--- src/rtl/clock_pkg.sv ---
// Shared types and constants for the clock time-set controller.
// Field limits, state and field encodings, and capture sanitising.
package clock_pkg;

    localparam int TIME_W = 6;

    localparam logic [TIME_W-1:0] HRS_MAX = 6'd23;
    localparam logic [TIME_W-1:0] MIN_MAX = 6'd59;

    typedef enum logic [2:0] {
        ST_RUN    = 3'd0,
        ST_SET_H  = 3'd1,
        ST_SET_M  = 3'd2,
        ST_SET_S  = 3'd3,
        ST_COMMIT = 3'd4
    } state_e;

    typedef enum logic [1:0] {
        FLD_NONE = 2'd0,
        FLD_HRS  = 2'd1,
        FLD_MINS = 2'd2,
        FLD_SECS = 2'd3
    } field_e;

    // Out-of-range live values would break the wrap arithmetic, so they start at 0.
    function automatic logic [TIME_W-1:0] capture_val(input logic [TIME_W-1:0] v,
                                                      input logic [TIME_W-1:0] max);
        return (v > max) ? '0 : v;
    endfunction

    function automatic field_e field_of(input state_e st);
        case (st)
            ST_SET_H: return FLD_HRS;
            ST_SET_M: return FLD_MINS;
            ST_SET_S: return FLD_SECS;
            default:  return FLD_NONE;
        endcase
    endfunction

endpackage

--- src/rtl/field_adj.sv ---
// Wrap-around up/down step for one time field (0..max).
// Simultaneous inc and dec cancel out.
module field_adj
    import clock_pkg::*;
(
    input  logic [TIME_W-1:0] value_i,
    input  logic [TIME_W-1:0] max_i,
    input  logic              inc_i,
    input  logic              dec_i,
    output logic [TIME_W-1:0] next_o
);

    always_comb begin
        next_o = value_i;
        if (inc_i && !dec_i) begin
            next_o = (value_i == max_i) ? '0 : value_i + 1'b1;
        end else if (dec_i && !inc_i) begin
            next_o = (value_i == '0) ? max_i : value_i - 1'b1;
        end
    end

endmodule

--- src/rtl/clock_set_ctrl.sv ---
// Time-set controller: edits hrs/mins/secs in shadow registers while the
// clock is paused, then commits them with a one-cycle load strobe.
//
// state     | meaning
// ----------+---------------------------------------------------------
// ST_RUN    | clock counting, buttons other than mode ignored
// ST_SET_H  | editing hours, blink active, idle timeout armed
// ST_SET_M  | editing minutes
// ST_SET_S  | editing seconds
// ST_COMMIT | single cycle: ld_en high with the shadow values
module clock_set_ctrl
    import clock_pkg::*;
#(
    parameter int BLINK_DIV   = 25000000,
    parameter int TIMEOUT_CYC = 500000000
) (
    input  logic              clk,
    input  logic              rst,
    input  logic              btn_mode,
    input  logic              btn_inc,
    input  logic              btn_dec,
    input  logic [TIME_W-1:0] cur_hrs,
    input  logic [TIME_W-1:0] cur_mins,
    input  logic [TIME_W-1:0] cur_secs,
    output logic              run_en,
    output logic              ld_en,
    output logic [TIME_W-1:0] ld_hrs,
    output logic [TIME_W-1:0] ld_mins,
    output logic [TIME_W-1:0] ld_secs,
    output logic [1:0]        edit_field,
    output logic              blink
);

    localparam int BLK_W = $clog2(BLINK_DIV);
    localparam int TMO_W = $clog2(TIMEOUT_CYC);
    localparam logic [BLK_W-1:0] BLK_LAST = BLK_W'(BLINK_DIV - 1);
    localparam logic [TMO_W-1:0] TMO_LAST = TMO_W'(TIMEOUT_CYC - 1);

    state_e            state_q, state_d;
    logic              run_en_q, run_en_d;
    logic              ld_en_q, ld_en_d;
    logic [TIME_W-1:0] hrs_q, hrs_d, mins_q, mins_d, secs_q, secs_d;
    field_e            field_q, field_d;
    logic              blink_q, blink_d;
    logic [BLK_W-1:0]  blk_cnt_q, blk_cnt_d;
    logic [TMO_W-1:0]  tmo_q, tmo_d;

    logic [TIME_W-1:0] adj_val, adj_max, adj_next;
    logic              in_set, stay_set, any_btn, adj_req;

    always_comb begin
        unique case (state_q)
            ST_SET_M: begin adj_val = mins_q; adj_max = MIN_MAX; end
            ST_SET_S: begin adj_val = secs_q; adj_max = MIN_MAX; end
            default:  begin adj_val = hrs_q;  adj_max = HRS_MAX; end
        endcase
    end

    field_adj u_adj (
        .value_i (adj_val),
        .max_i   (adj_max),
        .inc_i   (btn_inc),
        .dec_i   (btn_dec),
        .next_o  (adj_next)
    );

    assign in_set  = (state_q == ST_SET_H) || (state_q == ST_SET_M) || (state_q == ST_SET_S);
    assign any_btn = btn_mode || btn_inc || btn_dec;
    assign adj_req = btn_inc || btn_dec;

    always_comb begin
        state_d = state_q;
        hrs_d   = hrs_q;
        mins_d  = mins_q;
        secs_d  = secs_q;
        unique case (state_q)
            ST_RUN: begin
                if (btn_mode) begin
                    state_d = ST_SET_H;
                    hrs_d   = capture_val(cur_hrs, HRS_MAX);
                    mins_d  = capture_val(cur_mins, MIN_MAX);
                    secs_d  = capture_val(cur_secs, MIN_MAX);
                end
            end
            ST_SET_H, ST_SET_M, ST_SET_S: begin
                // mode outranks inc/dec, and any button outranks the timeout
                if (btn_mode) begin
                    unique case (state_q)
                        ST_SET_H: state_d = ST_SET_M;
                        ST_SET_M: state_d = ST_SET_S;
                        default:  state_d = ST_COMMIT;
                    endcase
                end else if (adj_req) begin
                    unique case (state_q)
                        ST_SET_H: hrs_d  = adj_next;
                        ST_SET_M: mins_d = adj_next;
                        default:  secs_d = adj_next;
                    endcase
                end else if (tmo_q == TMO_LAST) begin
                    state_d = ST_RUN;
                end
            end
            ST_COMMIT: state_d = ST_RUN;
            default:   state_d = ST_RUN;
        endcase
    end

    assign stay_set = in_set && (state_d != ST_RUN) && (state_d != ST_COMMIT);

    always_comb begin
        run_en_d  = (state_d == ST_RUN);
        ld_en_d   = (state_d == ST_COMMIT);
        field_d   = field_of(state_d);
        tmo_d     = '0;
        blk_cnt_d = '0;
        blink_d   = 1'b0;
        if (in_set && (state_d == state_q) && !any_btn) begin
            tmo_d = tmo_q + 1'b1;
        end
        // Blink phase runs on across SET_M/SET_S; entry from RUN starts it at 0.
        if (stay_set) begin
            if (blk_cnt_q == BLK_LAST) begin
                blk_cnt_d = '0;
                blink_d   = ~blink_q;
            end else begin
                blk_cnt_d = blk_cnt_q + 1'b1;
                blink_d   = blink_q;
            end
        end
    end

    always_ff @(posedge clk) begin
        if (!rst) begin
            state_q   <= ST_RUN;
            run_en_q  <= 1'b1;
            ld_en_q   <= 1'b0;
            hrs_q     <= '0;
            mins_q    <= '0;
            secs_q    <= '0;
            field_q   <= FLD_NONE;
            blink_q   <= 1'b0;
            blk_cnt_q <= '0;
            tmo_q     <= '0;
        end else begin
            state_q   <= state_d;
            run_en_q  <= run_en_d;
            ld_en_q   <= ld_en_d;
            hrs_q     <= hrs_d;
            mins_q    <= mins_d;
            secs_q    <= secs_d;
            field_q   <= field_d;
            blink_q   <= blink_d;
            blk_cnt_q <= blk_cnt_d;
            tmo_q     <= tmo_d;
        end
    end

    assign run_en     = run_en_q;
    assign ld_en      = ld_en_q;
    assign ld_hrs     = hrs_q;
    assign ld_mins    = mins_q;
    assign ld_secs    = secs_q;
    assign edit_field = field_q;
    assign blink      = blink_q;

endmodule

--- config.mk ---
export PLATFORM = asap7
export DESIGN_NAME = clock_set_ctrl
export DESIGN_NICKNAME = d
export VERILOG_FILES = /design/src/rtl/clock_pkg.sv /design/src/rtl/field_adj.sv /design/src/rtl/clock_set_ctrl.sv
export SDC_FILE = /design/constraint.sdc
export NUM_CORES = 1
export LEC_CHECK = 0
export BUFFER_PORTS_ARGS = -buffer_cell BUFx2_ASAP7_75t_R
export CORE_ASPECT_RATIO = 1.2
export CORE_MARGIN = 2.5
export CORE_UTILIZATION = 45
export CORNER = TC
export DETAILED_ROUTE_END_ITERATION = 10
export GPL_ROUTABILITY_DRIVEN = 0
export PLACE_DENSITY = 0.75
export SETUP_SLACK_MARGIN = 10.0
export SYNTH_ARGS = -nofsm -noshare
export SYNTH_HDL_FRONTEND = slang
export SYNTH_SLANG_ARGS = --single-unit
export TNS_END_PERCENT = 5
--- constraint.sdc ---
# times in ps, capacitances in fF
create_clock -name clk -period 520 [get_ports clk]
set_input_delay 52 -clock clk [delete_from_list [all_inputs] [get_ports clk]]
set_output_delay 52 -clock clk [all_outputs]
set_load 10 [all_outputs]
-- Word-level counts from Yosys, hierarchy flattened
Index checks and enable logic that the tools add are counted.
- bits of input ports: 23
- output and inout port bits: 23
- flip-flop bits (word level): 80
- word-level logic and storage cells: 97
- muxes and demuxes: 31
- equality and inequality tests: 18
- add/sub/neg operators: 4
- reduce and logical (&&, ||, !) cells: 28
- magnitude comparators: 3
- bitwise logic cells: 3
- operators by type and width (cell ; number):
    $mux W6 ; 20
    $pmux W6 S2 ; 4
    $add A29 B1 Y29 const B ; 1
    $eq A29 B29 Y1 const B ; 1
    $add A25 B1 Y25 const B ; 1
    $eq A25 B25 Y1 const B ; 1
    $reduce_and A5 Y1 ; 3
    $eq A3 B2 Y1 const B ; 4
    $gt A6 B6 Y1 const B ; 2
    $mux W3 ; 4
    $ne A2 B2 Y1 const B ; 6
    $pmux W3 S2 ; 2
    $add A6 B1 Y6 const B ; 1
    $eq A3 B1 Y1 const B ; 2
    $eq A6 B6 Y1 ; 1
    $gt A6 B5 Y1 const B ; 1
    $logic_and A1 B1 Y1 ; 6
    $logic_not A3 Y1 ; 2
    $logic_not A6 Y1 ; 1
    $pmux W2 S3 ; 1
    $reduce_or A3 Y1 ; 2
    $sub A6 B1 Y6 const B ; 1
    $logic_or A1 B1 Y1 ; 5
    $reduce_and A2 Y1 ; 2
    other kinds (8) ; 13

-- Depth between registers and ports, before layout
Gate-level depths: netlist of the first run.
- depth in word-level cells: 10
- depth in mapped cells: 11
- depth with buffers taken out: 8

-- Modules after synthesis
Synthesis of the first run repeated with hierarchy kept, for this count alone.
- cell total of the unflattened synthesis: 493
- area, all modules: 62.709 um^2
- modules (own cells, without submodules) (module ; area each (um^2) ; times used ; cells an instance):
    clock_set_ctrl ; 55.798 ; 1 ; 429
    field_adj ; 6.911 ; 1 ; 64

-- Least setup slack after synthesis of the first run
OpenSTA, ideal clock, no wires.
- path kind: reg2reg
- from: register tmo_q[0]
- to: register tmo_q[27]
- clock period less this slack: 440.3 ps
- cell stages (with the launch flop): 10
- setup slack: 79.7 ps
- library setup time: 20.3 ps
- data arrival time: 420.0 ps
- required time: 499.7 ps
- cells stage by stage: DFFHQNx1 -> OR5x1 -> OR5x1 -> BUFx3 -> OR5x1 -> OR4x1 -> OR2x2 -> OR3x1 -> NAND2x1 -> AND3x1
- longest elaborated chain between the ends: 9
- elaborated cells between the ends (all ways): 10
- RTL lines (what ; RTL line ; text):
    from (decl) ; clock_set_ctrl.sv:46 ; logic [TMO_W-1:0] tmo_q, tmo_d;
    from (signal assigned) ; clock_set_ctrl.sv:154 ; tmo_q <= tmo_d;
    $eq A29 B29 Y1 ; clock_set_ctrl.sv:99 ; end else if (tmo_q == TMO_LAST) begin
    $mux W3 ; clock_set_ctrl.sv:99 ;
    $mux W3 ; clock_set_ctrl.sv:93 ; end else if (adj_req) begin
    $mux W3 ; clock_set_ctrl.sv:87 ; if (btn_mode) begin
    $pmux W3 S2 ; clock_set_ctrl.sv:76 ; unique case (state_q)
    $eq A3 B3 Y1 ; clock_set_ctrl.sv:117 ; if (in_set && (state_d == state_q) && !any_btn) begin
    $logic_and A1 B1 Y1 (2 in a row) ; clock_set_ctrl.sv:117 ;
    $reduce_and A2 Y1 (no source line) ; -- ;
Parallel ways exist; a longest one is shown, timed or not.
A chain may end at the register's enable or synchronous reset.

-- Worst setup path in the final report of the first run
Same ends and word-level chain as after synthesis.

==> flow_summary_export.csv, run 1 <==
group,metric,value,unit
outcome,status,"completed",
sta,setup_viol_count_final,0,
synth,syn_nets,478,
synth,synthCells,455,
layout,final_common_cell,"DFFHQNx1",
power,power.internal,0.295,mW
synth,syn-cell-area,57.6,µm²
sta,worst_pin_slew,109,ps
setup_path,end_kind,"register",
sta,slew_violations,0,
routing,dr.pass1.iters,4,
power,clockPowerShare,29.2,%
sta,rsz0062_at_grt,"false",
routing,top_layer,"M5",
routing,wl_per_cell,1.87,µm
synth,synthFlopType,"DFFHQNx1",
synth,synth_area_leaders,"DFFHQNx1, AO21x1, AND3x1",
layout,final_util,51.6,%
setup_path,critPathLaunch,"tmo_q[0]$_SDFF_PN0_",
die,boundaryPins,46,
grt,grt-ovfl-total,0,
sta,finalClockSkew,5.16,ps
cts,cts_root_buf,"BUFx4",
synth,synth_top_area_share,40.0,%
power,p_switching,0.134,mW
sta,slew-limit-headroom,65.9,%
sta,clock.fmax,2.15,GHz
synth,async_flop_share,0,%
setup_path,crit_type,"register to register",
cts,clockBufferDepth,2,
cts,clk_latency,64,ps
routing,m3_length,527,µm
synth,synth_cell_types,27,
cts,cts.clk_slew.worst_paths,24,ps
die,initial_core_util,46.2,%
cts,htree_levels,3,
routing,ant_nets,0,
routing,drtIter0Drc,104,
die,die-area,266,µm²
layout,syn_to_final_growth,11.7,%
power,leakagePower,56.2,nW
synth,synth-seq-area-share,40.0,%
sta,hold_violations,0,
cts,cts_hold_buf,0,
grt,grt_use_total,5.10,%
layout,num-fill-cells,680,
routing,viasPerCell,6.89,
power,vdd_drop_max,2.20,mV
die,fp.dieW,15.3,µm
cts,numCtsBuffers,9,
setup_path,worstPathMaxFanout,8,
placed_design,io_buffers,45,
grt,grt_pass1_vias,3903,
cts,cts_resized,0,
synth,yosys_warnings,1,
routing,num_vias,4071,
die,coreArea,125,µm²
power,seqPwrFrac,45.6,%
run,drv_cap,0,
routing,wl,1110,µm
setup_path,timing.rr.start,"tmo_q[0]$_SDFF_PN0_",
die,die_h,17.4,µm
layout,drive_above_1_share,32.1,%
grt,grt_pass1_wl,1810,µm
die,row_count,45,
setup_path,required,571,ps
sta,timing.final.crit_share,89.5,%
layout,final_cell_mix,"DFFHQNx1, AO21x1, BUFx2",
hold_path,hp-class,"primary input to register",
cts,tritoncts,"done",
power,power.share.switching,31.3,%
power,powerDensity,6670,nW/µm²
grt,grt_max_degree,25,
layout,nets,519,
cts,cts_sinks,79,
setup_path,worstPathArrival,516,ps
setup_path,setup.worst_path.start_class,"register",
synth,yosysTopAreaCell,"DFFHQNx1",
layout,diodes,0,
synth,syn_area_per_cell,0.127,µm²
routing,wl_m2,401,µm
routing,drc_errors,0,
hold_path,hp-start,"btn_mode",
synth,synth_seq_cells,79,
sta,fin_crit,466,ps
routing,wl_m4,146,µm
placed_design,place_hpwl,831,µm
cts,cts_setup_buffers,0,
power,p_comb_share,25.2,%
sta,setup_tns,0,ps
state kept, by name, summed over array words and instances, names as in the netlist:
name        count
blink           1
tmo_q          29
edit_field      2
ld_secs         6
ld_mins         6
state_q         3
blk_cnt_q      25
ld_hrs          6
run_en          1
Yosys cell counts, types with 2 or more instances:
cell type,instances
NOR2x1,5
OAI21x1,17
AO21x1,48
OA211x2,22
XNOR2x2,5
AND3x1,46
BUFx2,18
AND2x2,29
OR2x2,17
AO22x1,2
XOR2x2,11
AND4x1,7
NAND2x1,46
AOI21x1,3
OR3x1,24
INVx1,36
OR4x1,17
OR5x1,5
DFFHQNx1,79
OA21x2,11
cells by family after synthesis:
| group | after synthesis | synth area share [%] |
|---|---|---|
| AO/OA/AOI/OAI | 107 | 19.2 |
| XOR/XNOR | 16 | 4.46 |
| buffers and inverters | 55 | 5.17 |
| flip-flops | 79 | 40.0 |
| AND/OR/NAND/NOR | 198 | 31.1 |
critical path: stages (launching register included):
cell and delay [ps]:
DFFHQNx1 69, OR5x1 71, OR5x1 76, OR5x1 70, OR4x1 52, OR2x2 35
OR3x1 37, NAND2x1 15, AND3x1 26
through the flow:
stage / setup WS, ps / instances / power [mW] / cell area [µm²] / hold WS [ps]
global route: 46.5 / 591 / 0.440 / 64.3 / 23.3
finish: 54.5 / 591 / 0.429 / 64.3 / 26.6
floorplan: 79.7 / 455 / 0.294 / 57.6 / 57.6
CTS: 57.4 / 591 / 0.430 / 64.3 / 24.8
global placement: 65.1 / 575 / 0.311 / 62.4 / 59.7
detailed placement: 56.4 / 575 / 0.311 / 62.4 / 60.4
layer usage:
layer / GRT usage [%] / vias to the layer above
M1: - / 1671
M2: 10.2 / 2183
M3: 9.77 / 193
M4: 3.61 / 24
M5: 1.36 / 0
M6: 0 / 0
M7: 0 / -
power groups by stage:
stage          Clock, mW  Combinational [mW]  Sequential [mW]
2_1_floorplan          0              0.0923            0.202
4_1_cts            0.126               0.108            0.196
3_5_place_dp           0               0.108            0.203
5_1_grt            0.131               0.112            0.196
3_3_place_gp           0               0.108            0.203
6_report           0.125               0.108            0.196
worst paths after layout:
check / endpoint / slack, ps / cells past startpoint
setup / recovery: tmo_q[27]$_SDFF_PN0_ / 54 / 8
hold / removal: edit_field[0]$_SDFF_PN0_ / 27 / 3
setup reg to reg: tmo_q[27]$_SDFF_PN0_ / 54 / 8
hold reg to reg: tmo_q[28]$_SDFF_PN0_ / 60 / 1
final cells by class:
type	instances	area [µm²]	share of cell area (%)
repair buffers	49	3.63	5.64
clock inverters	3	0.277	0.431
multi-input cells	321	31.6	49.1
inverters	36	1.57	2.45
well taps	90	2.62	4.08
flip-flops and latches	79	23.0	35.8
clock buffers	13	1.62	2.52
Note: power is estimated with default switching activity, not from simulation.
==> run 2: changes to the inputs <==
RECOVER_POWER = 50   (was default)
==> run 2 against run 1 <==
Routed wire length about the same. Sequential cell count unchanged. Global-route usage unchanged. Combinational power about the same. Total power about the same. Clock-buffer cell count unchanged. Worst setup slack unchanged. Cell area about the same.
==> flow_summary_export.csv, run 2 (synthesis results as in run 1) <==
group,metric,value,unit
outcome,status,"completed",
die,initial_core_util,46.2,%
setup_path,path_depth,8,
layout,num-fill-cells,681,
sta,setup_tns,0,ps
setup_path,crit_family,"simple AND/OR/NAND/NOR gates",
sta,setup_viol_count_final,0,
cts,cts_sinks,79,
layout,instances_no_fill,591,
layout,seqCellArea,23.0,µm²
routing,drc_errors,0,
sta,timing.final.crit_share,89.5,%
grt,grt-ovfl-total,0,
layout,regMostFlops,"tmo_q",
routing,ant_nets,0,
layout,syn_to_final_growth,11.7,%
die,row_count,45,
sta,slew_violations,0,
die,die-area,266,µm²
sta,fin_ws,54.5,ps
cts,clk_latency,64,ps
run,drv_cap,0,
setup_path,cpPeakStageDelay,76,ps
layout,diodes,0,
grt,grt_pass1_wl,1810,µm
setup_path,end_kind,"register",
cts,cts.clk_slew.worst_paths,24,ps
layout,top_regs,"tmo_q (29), blk_cnt_q (25)",
layout,final_cell_mix,"DFFHQNx1, BUFx2, AO21x1",
routing,wl_per_cell,1.87,µm
hold_path,hold_depth,3,
die,fp.dieW,15.3,µm
layout,drive_above_1_share,32.1,%
routing,num_vias,4073,
routing,viasPerCell,6.89,
setup_path,crit_slowest_cell,"OR5x1",
sta,hold_violations,0,
cts,tritoncts,"done",
setup_path,crit_type,"register to register",
placed_design,dp_slack,56.4,ps
routing,wl,1100,µm
layout,final_common_cell,"DFFHQNx1",
setup_path,critPathBufInv,0,
layout,nets,519,
die,boundaryPins,46,
setup_path,crit_chain,"OR5x1 -> OR5x1 -> OR5x1 -> OR4x1 -> OR2x2 -> OR3x1 -> NAND2x1 -> AND3x1",
die,coreArea,125,µm²
cts,cts_setup_buffers,0,
setup_path,timing.reg2reg.worst_path_depth,8,
cts,htree_levels,3,
placed_design,io_buffers,45,
sta,holdWs,26.6,ps
routing,drtIter0Drc,104,
power,powerDensity,6670,nW/µm²
cts,cts_root_buf,"BUFx4",
setup_path,setup.worst_path.start_class,"register",
sta,clock.fmax,2.15,GHz
sta,rsz0062_at_grt,"false",
setup_path,required,571,ps
layout,multiInputGateArea,31.6,µm²
sta,worst_pin_slew,109,ps
power,vdd_drop_max,2.20,mV
power,leakagePower,56.1,nW
die,die_h,17.4,µm
layout,largest_register_ffs,29,
sta,slew-limit-headroom,65.9,%
setup_path,worstPathMaxFanout,8,
grt,grt_use_total,5.10,%
cts,numCtsBuffers,9,
routing,dr.pass1.iters,4,
cts,cts_hold_buf,0,
hold_path,hp-class,"primary input to register",
grt,grt_max_degree,25,
setup_path,crit_top_cell,"OR5x1",
grt,grt_pass1_vias,3903,
placed_design,dp_cells,575,
cts,cts_resized,0,
placed_design,place_hpwl,831,µm
cts,clockBufferDepth,2,
sta,finalClockSkew,5.16,ps
setup_path,worstPathArrival,516,ps
sta,fin_crit,466,ps
[run 2: cell type report]
class,count,share of cell area (%)
multi-input combinational,321,49.1
sequential,79,35.8
timing repair buffer,49,5.60
tap,90,4.08
clock buffer,13,2.52
inverter,36,2.45
clock inverter,3,0.431
[run 2: path summary, 6_finish.rpt]
| check | startpoint | to | slack, ps |
|---|---|---|---|
| max | tmo_q[0]$_SDFF_PN0_ | tmo_q[27]$_SDFF_PN0_ | 54 |
| min | btn_mode | edit_field[0]$_SDFF_PN0_ | 27 |
| max reg2reg | tmo_q[0]$_SDFF_PN0_ | tmo_q[27]$_SDFF_PN0_ | 54 |
| min reg2reg | tmo_q[28]$_SDFF_PN0_ | tmo_q[28]$_SDFF_PN0_ | 60 |
[run 2: per-layer routing]
layer / routed length (µm) / GRT usage, %
M5: 29 / 1.36
M6: 0 / 0
M4: 146 / 3.61
M7: 0 / 0
M2: 400 / 10.2
M3: 527 / 9.77
[run 2: through the flow]
stage / area (µm²) / utilization (%) / total power [mW]
finish: 64.3 / 51.6 / 0.429
global route: 64.3 / 51.6 / 0.440
detailed placement: 62.4 / 50.1 / 0.311
CTS: 64.3 / 51.6 / 0.430
global placement: 62.4 / 50.1 / 0.311
floorplan: 57.6 / - / 0.294
[run 2: where the power goes]
part           switching [mW]  total [mW]  internal, mW
logic                  0.0637       0.108        0.0442
clock network          0.0645       0.125        0.0607
registers             0.00583       0.196         0.190
total                   0.134       0.429         0.295
[run 2: tightest hold or removal path, stage by stage]
cell	delay [ps]
BUFx2	17
AND4x1	18
AO21x1	18
